$ cat config.mk
export PLATFORM = asap7
export DESIGN_NAME = button_debounce_multi
export DESIGN_NICKNAME = d
export VERILOG_FILES = /design/src/rtl/button_debounce_pkg.sv /design/src/rtl/button_debounce_tick.sv /design/src/rtl/button_debounce_multi.sv
export SDC_FILE = /design/constraint.sdc
export NUM_CORES = 1
export LEC_CHECK = 0
export CAP_MARGIN = 5
export CORE_ASPECT_RATIO = 1.25
export CORE_UTILIZATION = 60
export CORNER = BC
export CTS_BUF_LIST = BUFx4_ASAP7_75t_R BUFx8_ASAP7_75t_R BUFx16f_ASAP7_75t_R
export DETAILED_ROUTE_END_ITERATION = 10
export DONT_BUFFER_PORTS = 1
export PLACE_DENSITY = 0.84
export RECOVER_POWER = 50
export SLEW_MARGIN = 20
export SYNTH_ARGS = -nofsm -noshare
export SYNTH_HDL_FRONTEND = slang
export SYNTH_SLANG_ARGS = --single-unit
$ cat constraint.sdc
# times in ps, capacitances in fF
create_clock -name clk -period 250 [get_ports clk]
set_input_delay 25 -clock clk [delete_from_list [all_inputs] [get_ports clk]]
set_output_delay 25 -clock clk [all_outputs]
set_load 1 [all_outputs]
$ cat src/rtl/button_debounce_pkg.sv
`default_nettype none
// ============================================================================
// Module      : button_debounce_pkg
// Description : Shared helpers for the multi-channel button debouncer:
//               ceil-log2, sample-tick period and parameter legality check.
// Revision    : 1.0 - initial release
// ============================================================================
`ifndef BUTTON_DEBOUNCE_PKG_SV
`define BUTTON_DEBOUNCE_PKG_SV

package button_debounce_pkg;

    // Ceiling log2; clog2(1) = 0.
    function automatic int clog2(input int value);
        int result;
        int v;
        result = 0;
        v      = value - 1;
        while (v > 0) begin
            result = result + 1;
            v      = v >> 1;
        end
        return result;
    endfunction

    // Clock cycles between consecutive sample ticks.
    function automatic int tick_cycles(input int clk_frequency,
                                       input int debounce_hz,
                                       input int samples);
        if ((debounce_hz * samples) <= 0)
            return 0;
        return clk_frequency / (debounce_hz * samples);
    endfunction

endpackage

`define BUTTON_DEBOUNCE_CHECK_PARAMS(CHANS, TICKS, SAMP, SYNC, HOLD) \
    if ((CHANS) < 1 || (TICKS) < 1 || (SAMP) < 2 || (SYNC) < 2 || (HOLD) < 0) begin : g_param_error \
        $error("button_debounce_multi: illegal parameter combination"); \
    end

`endif
`default_nettype wire

$ cat src/rtl/button_debounce_tick.sv
`default_nettype none
// ============================================================================
// Module      : button_debounce_tick
// Description : Free-running prescaler producing a one-cycle sample tick
//               every TICK_CYCLES clocks, shared by all debounce channels.
// Revision    : 1.0 - initial release
// ============================================================================
module button_debounce_tick
    import button_debounce_pkg::*;
#(
    parameter int TICK_CYCLES = 25
) (
    input  logic clk,
    input  logic reset,
    output logic tick
);

    localparam int c_COUNT_WIDTH = (clog2(TICK_CYCLES) > 0) ? clog2(TICK_CYCLES) : 1;
    localparam logic [c_COUNT_WIDTH-1:0] c_LAST = c_COUNT_WIDTH'(TICK_CYCLES - 1);

    logic [c_COUNT_WIDTH-1:0] r_count;
    logic [c_COUNT_WIDTH-1:0] w_count_next;
    logic                     w_tick;

    always_comb begin
        w_tick       = (r_count == c_LAST);
        w_count_next = w_tick ? '0 : r_count + c_COUNT_WIDTH'(1);
    end

    always_ff @(posedge clk) begin
        if (reset) begin
            r_count <= '0;
        end else begin
            r_count <= w_count_next;
        end
    end

    assign tick = w_tick;

endmodule
`default_nettype wire

$ cat src/rtl/button_debounce_multi.sv
`default_nettype none
// ============================================================================
// Module      : button_debounce_multi
// Description : N-channel button debouncer with shared sample tick,
//               selectable polarity, press/release and long-press pulses.
// Revision    : 1.0 - initial release
// ============================================================================
module button_debounce_multi
    import button_debounce_pkg::*;
#(
    parameter int CHANNELS      = 4,
    parameter int CLK_FREQUENCY = 10_000_000,
    parameter int DEBOUNCE_HZ   = 2,
    parameter int SAMPLES       = 4,
    parameter int SYNC_STAGES   = 2,
    parameter int ACTIVE_LOW    = 0,
    parameter int HOLD_SAMPLES  = 8
) (
    input  logic                clk,
    input  logic                reset,
    input  logic [CHANNELS-1:0] button,
    output logic [CHANNELS-1:0] debounce,
    output logic [CHANNELS-1:0] press,
    output logic [CHANNELS-1:0] release_pulse,
    output logic [CHANNELS-1:0] long_press
);

    localparam int   c_TICK_CYCLES = tick_cycles(CLK_FREQUENCY, DEBOUNCE_HZ, SAMPLES);
    localparam int   c_CNT_WIDTH   = clog2(SAMPLES);
    localparam logic [c_CNT_WIDTH-1:0] c_CNT_LAST = c_CNT_WIDTH'(SAMPLES - 1);
    localparam logic c_INVERT      = (ACTIVE_LOW != 0);

    `BUTTON_DEBOUNCE_CHECK_PARAMS(CHANNELS, c_TICK_CYCLES, SAMPLES, SYNC_STAGES, HOLD_SAMPLES)

    logic w_tick;

    button_debounce_tick #(
        .TICK_CYCLES (c_TICK_CYCLES)
    ) u_tick (
        .clk   (clk),
        .reset (reset),
        .tick  (w_tick)
    );

    generate
        for (genvar gi = 0; gi < CHANNELS; gi++) begin : g_channel
            logic [SYNC_STAGES-1:0] r_sync;
            logic [c_CNT_WIDTH-1:0] r_cnt;
            logic [c_CNT_WIDTH-1:0] w_cnt_next;
            logic                   r_debounce;
            logic                   r_press;
            logic                   r_release;
            logic                   w_sample;
            logic                   w_toggle;

            // Any sample agreeing with the current level restarts the window.
            always_comb begin
                w_sample   = r_sync[SYNC_STAGES-1] ^ c_INVERT;
                w_toggle   = 1'b0;
                w_cnt_next = r_cnt;
                if (w_sample == r_debounce) begin
                    w_cnt_next = '0;
                end else if (w_tick) begin
                    if (r_cnt == c_CNT_LAST) begin
                        w_toggle   = 1'b1;
                        w_cnt_next = '0;
                    end else begin
                        w_cnt_next = r_cnt + c_CNT_WIDTH'(1);
                    end
                end
            end

            always_ff @(posedge clk) begin
                if (reset) begin
                    r_sync     <= '0;
                    r_cnt      <= '0;
                    r_debounce <= 1'b0;
                    r_press    <= 1'b0;
                    r_release  <= 1'b0;
                end else begin
                    r_sync     <= {r_sync[SYNC_STAGES-2:0], button[gi]};
                    r_cnt      <= w_cnt_next;
                    r_debounce <= r_debounce ^ w_toggle;
                    r_press    <= w_toggle & ~r_debounce;
                    r_release  <= w_toggle & r_debounce;
                end
            end

            assign debounce[gi]      = r_debounce;
            assign press[gi]         = r_press;
            assign release_pulse[gi] = r_release;

            if (HOLD_SAMPLES > 0) begin : g_hold
                localparam int c_HOLD_WIDTH = clog2(HOLD_SAMPLES + 1);
                localparam logic [c_HOLD_WIDTH-1:0] c_HOLD_MAX = c_HOLD_WIDTH'(HOLD_SAMPLES);

                logic [c_HOLD_WIDTH-1:0] r_hold;
                logic [c_HOLD_WIDTH-1:0] w_hold_next;
                logic                    r_long;
                logic                    w_long_next;

                // Saturation at the limit makes the pulse fire once per press.
                always_comb begin
                    w_hold_next = r_hold;
                    w_long_next = 1'b0;
                    if (!r_debounce) begin
                        w_hold_next = '0;
                    end else if (w_tick && (r_hold != c_HOLD_MAX)) begin
                        w_hold_next = r_hold + c_HOLD_WIDTH'(1);
                        w_long_next = (w_hold_next == c_HOLD_MAX);
                    end
                end

                always_ff @(posedge clk) begin
                    if (reset) begin
                        r_hold <= '0;
                        r_long <= 1'b0;
                    end else begin
                        r_hold <= w_hold_next;
                        r_long <= w_long_next;
                    end
                end

                assign long_press[gi] = r_long;
            end else begin : g_no_hold
                assign long_press[gi] = 1'b0;
            end
        end
    endgenerate

endmodule
`default_nettype wire

$ cat asap7_excerpts/config.mk
# From asap7/config.mk (excerpt)
# A value set with ?= is a default, which the design's own settings replace.
export DONT_USE_CELLS          = *x1p*_ASAP7* *xp*_ASAP7*
export DONT_USE_CELLS          += SDF* ICG*
export IO_PLACER_H             ?= M4
export IO_PLACER_V             ?= M5
export PLACE_DENSITY ?= 0.60
export MIN_ROUTING_LAYER       ?= M2
export MIN_CLK_ROUTING_LAYER   ?= M4
export MAX_ROUTING_LAYER       ?= M7
$ cat asap7_excerpts/tech.lef
# From asap7/lef/asap7_tech_1x_201209.lef (excerpt)
LAYER M2
  TYPE ROUTING ;
  DIRECTION HORIZONTAL ;
  WIDTH 0.018 ;
  PITCH 0.045 0.036 ;
END M2
LAYER M3
  TYPE ROUTING ;
  DIRECTION VERTICAL ;
  PITCH 0.036 ;
  WIDTH 0.018 ;
END M3
LAYER M4
  TYPE ROUTING ;
  DIRECTION HORIZONTAL ;
  PITCH 0.048 ;
  WIDTH 0.024 ;
END M4
LAYER M5
  TYPE ROUTING ;
  DIRECTION VERTICAL ;
  PITCH 0.048 ;
  WIDTH 0.024 ;
END M5
LAYER M6
  TYPE ROUTING ;
  DIRECTION HORIZONTAL ;
  PITCH 0.064 ;
  WIDTH 0.032 ;
END M6
LAYER M7
  TYPE ROUTING ;
  DIRECTION VERTICAL ;
  PITCH 0.064 ;
  WIDTH 0.032 ;
  TYPE ROUTING ;
  DIRECTION VERTICAL ;
END M7
# From asap7/lef/asap7sc7p5t_28_R_1x_220121a.lef (excerpt)
SITE asap7sc7p5t
  CLASS CORE ;
  SIZE 0.054 BY 0.270 ;
END asap7sc7p5t
$ cat asap7_excerpts/setRC.tcl
# From asap7/setRC.tcl (excerpt)
# Resistance in kohm and capacitance in fF, per um of wire. Final timing uses extracted values instead.
set_layer_rc -layer M2 -resistance 4.62311E-02 -capacitance 1.84542E-01
set_layer_rc -layer M3 -resistance 3.63251E-02 -capacitance 1.53955E-01
set_layer_rc -layer M4 -resistance 2.03083E-02 -capacitance 1.89434E-01
set_layer_rc -layer M5 -resistance 1.93005E-02 -capacitance 1.71593E-01
set_layer_rc -layer M6 -resistance 1.18619E-02 -capacitance 1.76146E-01
set_layer_rc -layer M7 -resistance 1.25311E-02 -capacitance 1.47030E-01
set_wire_rc -signal -resistance 3.23151E-02 -capacitance 1.73323E-01
set_wire_rc -clock -resistance 5.13971E-02 -capacitance 1.44549E-01
$ cat asap7_excerpts/cells.lib
/* Parts of the Liberty data used for synthesis and timing (excerpt, values as in the source). It
   holds, for a selection of cell families, the type with the most instances after synthesis. Some
   cells of the worst setup path after synthesis are included. Delay tables are given for some arcs
   of that path. All files have the units and conditions of the first. Other cells, attributes and
   tables are omitted. */
/* asap7/lib/NLDM/asap7sc7p5t_INVBUF_RVT_FF_nldm_220122.lib.gz */
library (asap7sc7p5t_INVBUF_RVT_FF_nldm_211120) {
  delay_model : table_lookup;
  capacitive_load_unit (1,ff);
  leakage_power_unit : "1pW";
  time_unit : "1ps";
  voltage_unit : "1V";
  nom_temperature : 0;
  nom_voltage : 0.77;
  operating_conditions (PVT_0P77V_0C) {
    process : 1;
    temperature : 0;
    voltage : 0.77;
  }
  lu_table_template (delay_template_7x7_x1) {
    variable_1 : input_net_transition;
    variable_2 : total_output_net_capacitance;
  }
  cell (BUFx2_ASAP7_75t_R) {
    area : 0.0729;
    leakage_power () {
      value : 86.9786;
    }
    pin (Y) {
      direction : output;
      function : "A";
      max_capacitance : 92.16;
    }
    pin (A) {
      direction : input;
      capacitance : 0.577042;
      rise_capacitance : 0.577042;
      fall_capacitance : 0.576706;
    }
  }
  cell (BUFx6f_ASAP7_75t_R) {
    area : 0.1458;
    pin (Y) {
      direction : output;
      function : "A";
      max_capacitance : 184.32;
      timing () {
        related_pin : "A";
        timing_sense : positive_unate;
        timing_type : combinational;
        cell_fall (delay_template_7x7_x1) {
          index_1 ("5, 10, 20, 40, 80, 160, 320");
          index_2 ("2.88, 5.76, 11.52, 23.04, 46.08, 92.16, 184.32");
          values ( \
            "11.6621, 13.293, 16.0337, 20.8956, 30.1405, 48.369, 84.7359", \
            "13.3651, 14.9841, 17.745, 22.5971, 31.841, 50.0699, 86.4332", \
            "16.4406, 18.0847, 20.795, 25.6444, 34.9128, 53.1437, 89.5148", \
            "20.8547, 22.59, 25.426, 30.38, 39.6808, 57.9089, 94.2168", \
            "27.0463, 28.9333, 31.9833, 37.1106, 46.4456, 64.7215, 101.006", \
            "35.7222, 37.8226, 41.1084, 46.4533, 55.8543, 74.0139, 110.301", \
            "48.2373, 50.5824, 54.2681, 60.1279, 69.7688, 87.9994, 124.265" \
          );
        }
      }
    }
    pin (A) {
      direction : input;
      capacitance : 1.33316;
      rise_capacitance : 1.33316;
      fall_capacitance : 1.32962;
    }
  }
  cell (INVx1_ASAP7_75t_R) {
    area : 0.04374;
    leakage_power () {
      value : 32.6162;
    }
    pin (Y) {
      direction : output;
      function : "!A";
      max_capacitance : 46.08;
    }
    pin (A) {
      direction : input;
      capacitance : 0.683716;
      rise_capacitance : 0.683678;
      fall_capacitance : 0.683716;
    }
  }
}
/* asap7/lib/NLDM/asap7sc7p5t_SIMPLE_RVT_FF_nldm_211120.lib.gz */
library (asap7sc7p5t_SIMPLE_RVT_FF_nldm_250407) {
  lu_table_template (delay_template_7x7) {
    variable_1 : input_net_transition;
    variable_2 : total_output_net_capacitance;
  }
  cell (AND3x1_ASAP7_75t_R) {
    area : 0.08748;
    cell_leakage_power : 64.4823;
    leakage_power () {
      value : 64.4823;
    }
    pin (Y) {
      direction : output;
      function : "(A * B * C)";
      max_capacitance : 46.08;
    }
    pin (A) {
      direction : input;
      capacitance : 0.653322;
      rise_capacitance : 0.652422;
      fall_capacitance : 0.653322;
    }
    pin (B) {
      direction : input;
      capacitance : 0.612447;
      rise_capacitance : 0.612447;
      fall_capacitance : 0.601276;
    }
    pin (C) {
      direction : input;
      capacitance : 0.645417;
      rise_capacitance : 0.645417;
      fall_capacitance : 0.633478;
    }
  }
  cell (OR3x1_ASAP7_75t_R) {
    area : 0.08748;
    cell_leakage_power : 72.8067;
    leakage_power () {
      value : 72.8067;
    }
    pin (Y) {
      direction : output;
      function : "(A) + (B) + (C)";
      max_capacitance : 46.08;
    }
    pin (A) {
      direction : input;
      capacitance : 0.653695;
      rise_capacitance : 0.653695;
      fall_capacitance : 0.652467;
    }
    pin (B) {
      direction : input;
      capacitance : 0.613187;
      rise_capacitance : 0.60146;
      fall_capacitance : 0.613187;
    }
    pin (C) {
      direction : input;
      capacitance : 0.646268;
      rise_capacitance : 0.633163;
      fall_capacitance : 0.646268;
    }
  }
  cell (OR4x1_ASAP7_75t_R) {
    area : 0.10206;
    pin (Y) {
      direction : output;
      function : "(A) + (B) + (C) + (D)";
      max_capacitance : 46.08;
      timing () {
        related_pin : "A";
        timing_sense : positive_unate;
        timing_type : combinational;
        cell_fall (delay_template_7x7) {
          index_1 ("5, 10, 20, 40, 80, 160, 320");
          index_2 ("0.72, 1.44, 2.88, 5.76, 11.52, 23.04, 46.08");
          values ( \
            "21.6998, 24.5747, 29.284, 37.2037, 51.3206, 78.2612, 131.569", \
            "22.7491, 25.6279, 30.3266, 38.2458, 52.3677, 79.3021, 132.608", \
            "25.4538, 28.3186, 33.0125, 40.9382, 55.0602, 81.9959, 135.314", \
            "30.3312, 33.297, 38.0753, 46.0905, 60.2347, 87.1943, 140.498", \
            "37.6556, 40.5978, 45.3613, 53.4889, 67.9403, 95.1434, 148.431", \
            "48.9856, 52.0806, 56.9736, 65.1252, 79.5009, 106.748, 160.398", \
            "67.2928, 70.6477, 75.931, 84.2752, 98.6505, 125.812, 179.486" \
          );
        }
      }
    }
    pin (A) {
      direction : input;
      capacitance : 0.65693;
      rise_capacitance : 0.65693;
      fall_capacitance : 0.65538;
    }
    pin (B) {
      direction : input;
      capacitance : 0.613645;
      rise_capacitance : 0.602144;
      fall_capacitance : 0.613645;
    }
    pin (C) {
      direction : input;
      capacitance : 0.612334;
      rise_capacitance : 0.599666;
      fall_capacitance : 0.612334;
    }
    pin (D) {
      direction : input;
      capacitance : 0.630443;
      rise_capacitance : 0.61667;
      fall_capacitance : 0.630443;
    }
  }
}
/* asap7/lib/NLDM/asap7sc7p5t_SEQ_RVT_FF_nldm_220123.lib */
library (asap7sc7p5t_SEQ_RVT_FF_nldm_220123) {
  cell (DFFHQNx1_ASAP7_75t_R) {
    area : 0.2916;
    leakage_power () {
      value : 150.698;
    }
    pin (QN) {
      direction : output;
      function : "IQN";
      max_capacitance : 46.08;
    }
    pin (CLK) {
      direction : input;
      capacitance : 0.52201;
      rise_capacitance : 0.517449;
      fall_capacitance : 0.52201;
    }
    pin (D) {
      direction : input;
      capacitance : 0.62135;
      rise_capacitance : 0.62135;
      fall_capacitance : 0.619256;
    }
    ff (IQN,IQNN) {
      clocked_on : "CLK";
      next_state : "!D";
    }
  }
}
# Word-level counts from Yosys, hierarchy flattened
# Cells that the tools add are included.
# word_totals
regBits,69
# op_classes
mux,16
n_eq_ne,17
reduce_logical,17
add_sub_neg,9
bitwise_logic,20
# ops
operator,count
"21-bit by 1-bit adder with 21-bit output, second input constant",1
"21-bit equality test, second input constant",1
2-bit OR reduction,9
"4-bit by 1-bit adder with 4-bit output, second input constant",4
"4-bit equality test, second input constant",4
"4-bit != test, second input constant",4
1-bit two-way mux,12
3-bit OR reduction,4
"2-bit by 1-bit adder with 2-bit output, second input constant",4
1-bit bitwise AND,8
"2-bit equality test, second input constant",4
2-bit two-way mux,4
1-bit inverter,8
1-bit equality test,4
1-bit logical AND,4
1-bit XOR,4

# Longest topological paths before layout
# logic_depth
depth_word,5
mapped_depth,8
depth_no_buf,5

# By module
# Synthesis repeated with hierarchy kept, for this count alone.
# hier_totals
hier_cells,345
hier_area_um2,47.691
# modules_own_cells
module,cells_per_inst,area_each_um2,seq_area_each_um2,n_inst
button_debounce_multi,232,31.551,13.997,1
button_debounce_tick,113,16.140,6.124,1

# Worst setup path after synthesis
# OpenSTA, ideal clock, no wires.
# synth_path
path_type,flip-flop to flip-flop
start,reg u_tick.r_count[0]
end,reg u_tick.r_count[20]
synth_period_minus_slack_ps,215.0
path_stages_with_launch,7
arrival_ps,199.9
path_buffers,1
setup_slack_ps,35.0
required_ps,235.0
cell_sequence,DFFHQNx1 -> OR4x1 -> BUFx6f -> OR3x1 -> OR5x1 -> XOR2x2 -> AND2x2
# synth_via
elab_chain_len,2
elab_cells_between_ends,3
# synth_lines
item,line_no,text
"start, declared",button_debounce_tick.sv:21,logic [c_COUNT_WIDTH-1:0] r_count;
"start signal, assigned",button_debounce_tick.sv:34,r_count <= w_count_next;
"parallel branches: the longest is 2 deep, another holds 21-bit by 1-bit adder with 21-bit output",--,
# Parallel ways; which one is timed is not known.
# A chain may end at the register's enable or synchronous reset.

# Worst setup path after layout
# layout_path
start,reg u_tick.r_count[0]
end,reg g_channel[0].g_hold.r_hold[2]
# layout_via
elab_chain_len,2
# layout_lines
item,line_no,text
21-bit equality test,button_debounce_tick.sv:26,w_tick = (r_count == c_LAST);
1-bit logical AND,button_debounce_multi.sv:108,end else if (w_tick && (r_hold != c_HOLD_MAX)) begin
"end signal, assigned",button_debounce_multi.sv:119,r_hold <= w_hold_next;
"end, declared",button_debounce_multi.sv:97,logic [c_HOLD_WIDTH-1:0] r_hold;
# Every way passes these cells.

# Use of the excerpt's cells after synthesis
# synth_cells_by_type
cell_type,count,area_um2
DFFHQNx1,69,20.120
INVx1,56,2.449
AND3x1,31,2.712
BUFx2,25,1.822
OR3x1,20,1.750
OR4x1,19,1.939
BUFx6f,3,0.437
other types (27),140,16.286
all cells,363,47.516

# Worst setup path after synthesis, arc by arc
# OpenSTA, ideal clock, no wires.
# synth_path_start
path_type,flip-flop to flip-flop
launch_clock_arrival_ps,0.0
# synth_arcs
cell_type,pins,edges,in_slew_ps,fanout,load_fF,arc_delay_ps
DFFHQNx1,CLK to QN,rise to fall,0.0,5,4.08,43.7
OR4x1,A to Y,fall to fall,30.4,1,1.33,30.5
BUFx6f,A to Y,fall to fall,13.4,9,7.53,16.9
OR3x1,A to Y,fall to fall,9.9,7,4.72,30.8
OR5x1,E to Y,fall to fall,27.6,2,1.68,38.7
XOR2x2,B to Y,fall to rise,16.7,1,0.58,25.8
AND2x2,B to Y,rise to rise,6.6,1,0.62,13.6
# synth_path_end
arrival_ps,199.9
required_ps,235.0
setup_slack_ps,35.0

==> summary.txt <==
Power and ir drop
  – LEAKAGE: about 30 nW
  – Clock power frac: 0.468
  – Int Pwr: 0.648 mW
  – Gate power share: 0.024
  – Highest ir drop seen on vdd: between 4 and 5 mV
  – Seq pwr share: 0.508
  – Net Sw Power: 0.180 mW
  – Pwr/cell area: 16100 mW/mm^2
  – Switching power share of the total: 0.218

Setup path
  – Critical path class: register to register
  – Worst path required time: 290 ps
  – Max incr delay on CP: 50 ps
  – Most common cell on crit path: BUFx2
  – Crit end category: register
  – Slowest cell on crit path: DFFHQNx1
  – CP cell instances: OR4x1 > BUFx2 > NOR2x1 > BUFx2 > AND4x1 > OA211x2
  – R2R setup slack: 32 ps
  – Worst Setup Start Kind: register
  – Crit path max fanout: 19
  – Worst endpoint data arrival time: 258 ps

Global routing
  – Largest net degree at the start of global routing: 20
  – Tot GR Track Use: 0.0809
  – Vias in the first global route: between 2000 and 3000
  – GR Overflow Total: 0
  – First-pass GRT wire length: 1250 microns

Routing
  – DR vias/cell: 6.89
  – 1st-pass router iterations: 4
  – DR WL M3: 391 microns
  – WL final: 747 microns
  – DR iter-0 viols: 41
  – WL/cell: 1.68 microns
  – Final ANT Viol Nets: 0
  – DRC Markers: 0
  – M4 WL post-DR: around 57 microns
  – Wire length on M2: 274 microns
  – Detailed-route via count: 3064

Worst hold path
  – HP Class: input port to register

Final layout
  – Most frequent cells in the layout: DFFHQNx1, INVx1, AND3x1, OR3x1, OR4x1
  – Nets: 374
  – Layout area overhead: 8.53%
  – Number of diodes: 0
  – Layout Cells excl Fill: 445
  – Most common cell after layout, fill and taps aside: DFFHQNx1
  – Share of cells above drive strength 1: 0.268
  – Fillers: 329

Synthesis
  – Synth Register Bits: 69
  – Net count after synthesis: 369
  – Async set-reset flop share out of synthesis: 0
  – Top-area cell type share of the netlist area: 0.423
  – Synthesized area per cell: around 0.13 sq um
  – Yosys cell types: 34
  – Cell type with the largest total area after synthesis: DFFHQNx1
  – Netlist Area Pre-Place: around 48 sq um
  – Cells after synthesis: 363
  – Main synth FF type: DFFHQNx1
  – Largest cells by area after synthesis: DFFHQNx1, AND3x1, INVx1, OR4x1, BUFx2
  – Sequential share of the synthesized area: 0.423
  – Synth warnings: 1

Placement
  – IO buf count: 0
  – DP Wirelength: 530 microns
  – Placer Congestion: around 0.54
  – Placed cells: between 400 and 500

STA
  – # setup viols final: 0
  – Count of pins over their slew limit: 0
  – Unrepaired setup endpoints after global routing: false
  – Fmax: ~4600 MHz
  – Min Tclk post-route: 218 ps
  – Final Hold Vio Count: 0
  – Slew HR: 0.799
  – Clock skew: 3.12 ps
  – Final Cycle Share: 0.871
  – Total negative slack: 0 ps
  – Tightest Pin Transition: 64.2 ps

Floorplan
  – Die ar.: about 120 sq um
  – I/O pin count: 22
  – Number of placement rows: 36
  – Core area: 76.6 sq um
  – Chip height: 11.9 microns
  – Die Wd: 9.96 microns
  – Initial Util: 0.620

Clock tree
  – Clock transition at path regs: 19 ps
  – Clock insertion delay at the later pin of the skew report: 47 ps
  – Num Clock Sinks: 69
  – H-tree Lvls: 3
  – CTS buffer count: 9
  – Post-CTS Setup Bufs: 0
  – CTS tree: done
  – Root Buffer: BUFx4
  – CTS max path bufs: 2

Flow run
  – Max-cap viol count: 0

Run status
  – Outcome: complete, no violations
metal layers:
metal,up-vias,GRT usage,share of wire
M1,1244,-,-
M2,1646,0.166,0.37
M3,146,0.177,0.52
M4,28,0.0199,0.076
M5,0,0.0284,0.032
M6,0,0,0
M7,-,0,0
synthesized netlist by cell type, types with 2 or more instances:
cell,n
OR2x4,2
XNOR2x2,5
AND2x2,18
AO21x1,12
BUFx3,2
AND5x1,15
OA211x2,4
BUFx6f,3
OR5x1,6
DFFHQNx1,69
XOR2x2,5
AOI211x1,2
OR3x1,20
NAND2x1,12
NOR2x1,17
OA21x2,7
BUFx2,25
AND5x2,3
AO31x2,6
AND4x1,4
AND3x1,31
NOR3x1,3
OR4x1,19
OAI21x1,5
INVx1,56
OR2x2,4
critical path, delay by kind of cell (launching register included):
family / cells / cell delay, ps
flops: 1 / 50
simple gates: 3 / 81
compound gates: 1 / 21
buf+inv: 2 / 57
per-stage QoR:
stage	area (sq um)	util	hold WS [ps]	worst slack [ps]	total power [mW]
after detailed placement	48.0	0.626	22.2	33.2	0.450
after global routing	51.6	0.673	10.6	23.5	0.842
after global placement	48.0	0.626	21.7	36.2	0.450
final	51.6	0.673	11.3	32.3	0.829
after floorplan	47.5	-	27.2	35.0	0.451
after CTS	51.5	0.673	0.100	34.3	0.830
state kept, by name, indices dropped and copies added (netlist names):
register / cells
g_channel.r_debounce: 4
g_channel.g_hold.r_long: 4
g_channel.g_hold.r_hold: 16
g_channel.r_press: 4
u_tick.r_count: 21
g_channel.r_sync: 8
g_channel.r_cnt: 8
g_channel.r_release: 4
power by group through the flow:
stage | sequential, mW | combinational [mW] | clock [mW]
floorplan | 0.436 | 0.0148 | 0
global placement | 0.437 | 0.0134 | 0
detailed placement | 0.437 | 0.0134 | 0
CTS | 0.421 | 0.0199 | 0.389
global route | 0.421 | 0.0213 | 0.400
finish | 0.421 | 0.0202 | 0.388
path summary, 6_finish.rpt:
path / from / to / cells past startpoint
setup / recovery: u_tick.r_count[0] / g_channel[0].g_hold.r_hold[2] / 6
hold / removal: reset / g_channel[2].r_sync[1] / 3
setup reg to reg: u_tick.r_count[0] / g_channel[0].g_hold.r_hold[2] / 6
hold reg to reg: g_channel[0].r_sync[0] / g_channel[0].r_sync[1] / 1
logic make-up after synthesis:
family | count (synthesis) | share of synthesized area
buffers and inverters | 87 | 0.104
and+or+nand+nor | 158 | 0.333
xor gates and xnor gates | 10 | 0.0338
DFF | 69 | 0.423
AOI/OAI and AO/OA | 39 | 0.106
area by class of cell:
class	count	area [sq um]	share of cell area
clock buffers	13	2.06	0.0399
clock inverters	3	0.496	0.00961
inverters	57	2.52	0.0489
multi-input cells	207	22.4	0.435
flip-flops and latches	69	20.1	0.390
well taps	72	2.10	0.0407
repair buffers	24	1.84	0.0356
what timing repair did:
action	in CTS	in global routing
endpoints found under the hold margin	25	1
resized for setup	0	0
hold buffers	14	1
No activity file was read; power rests on OpenSTA's default activity.
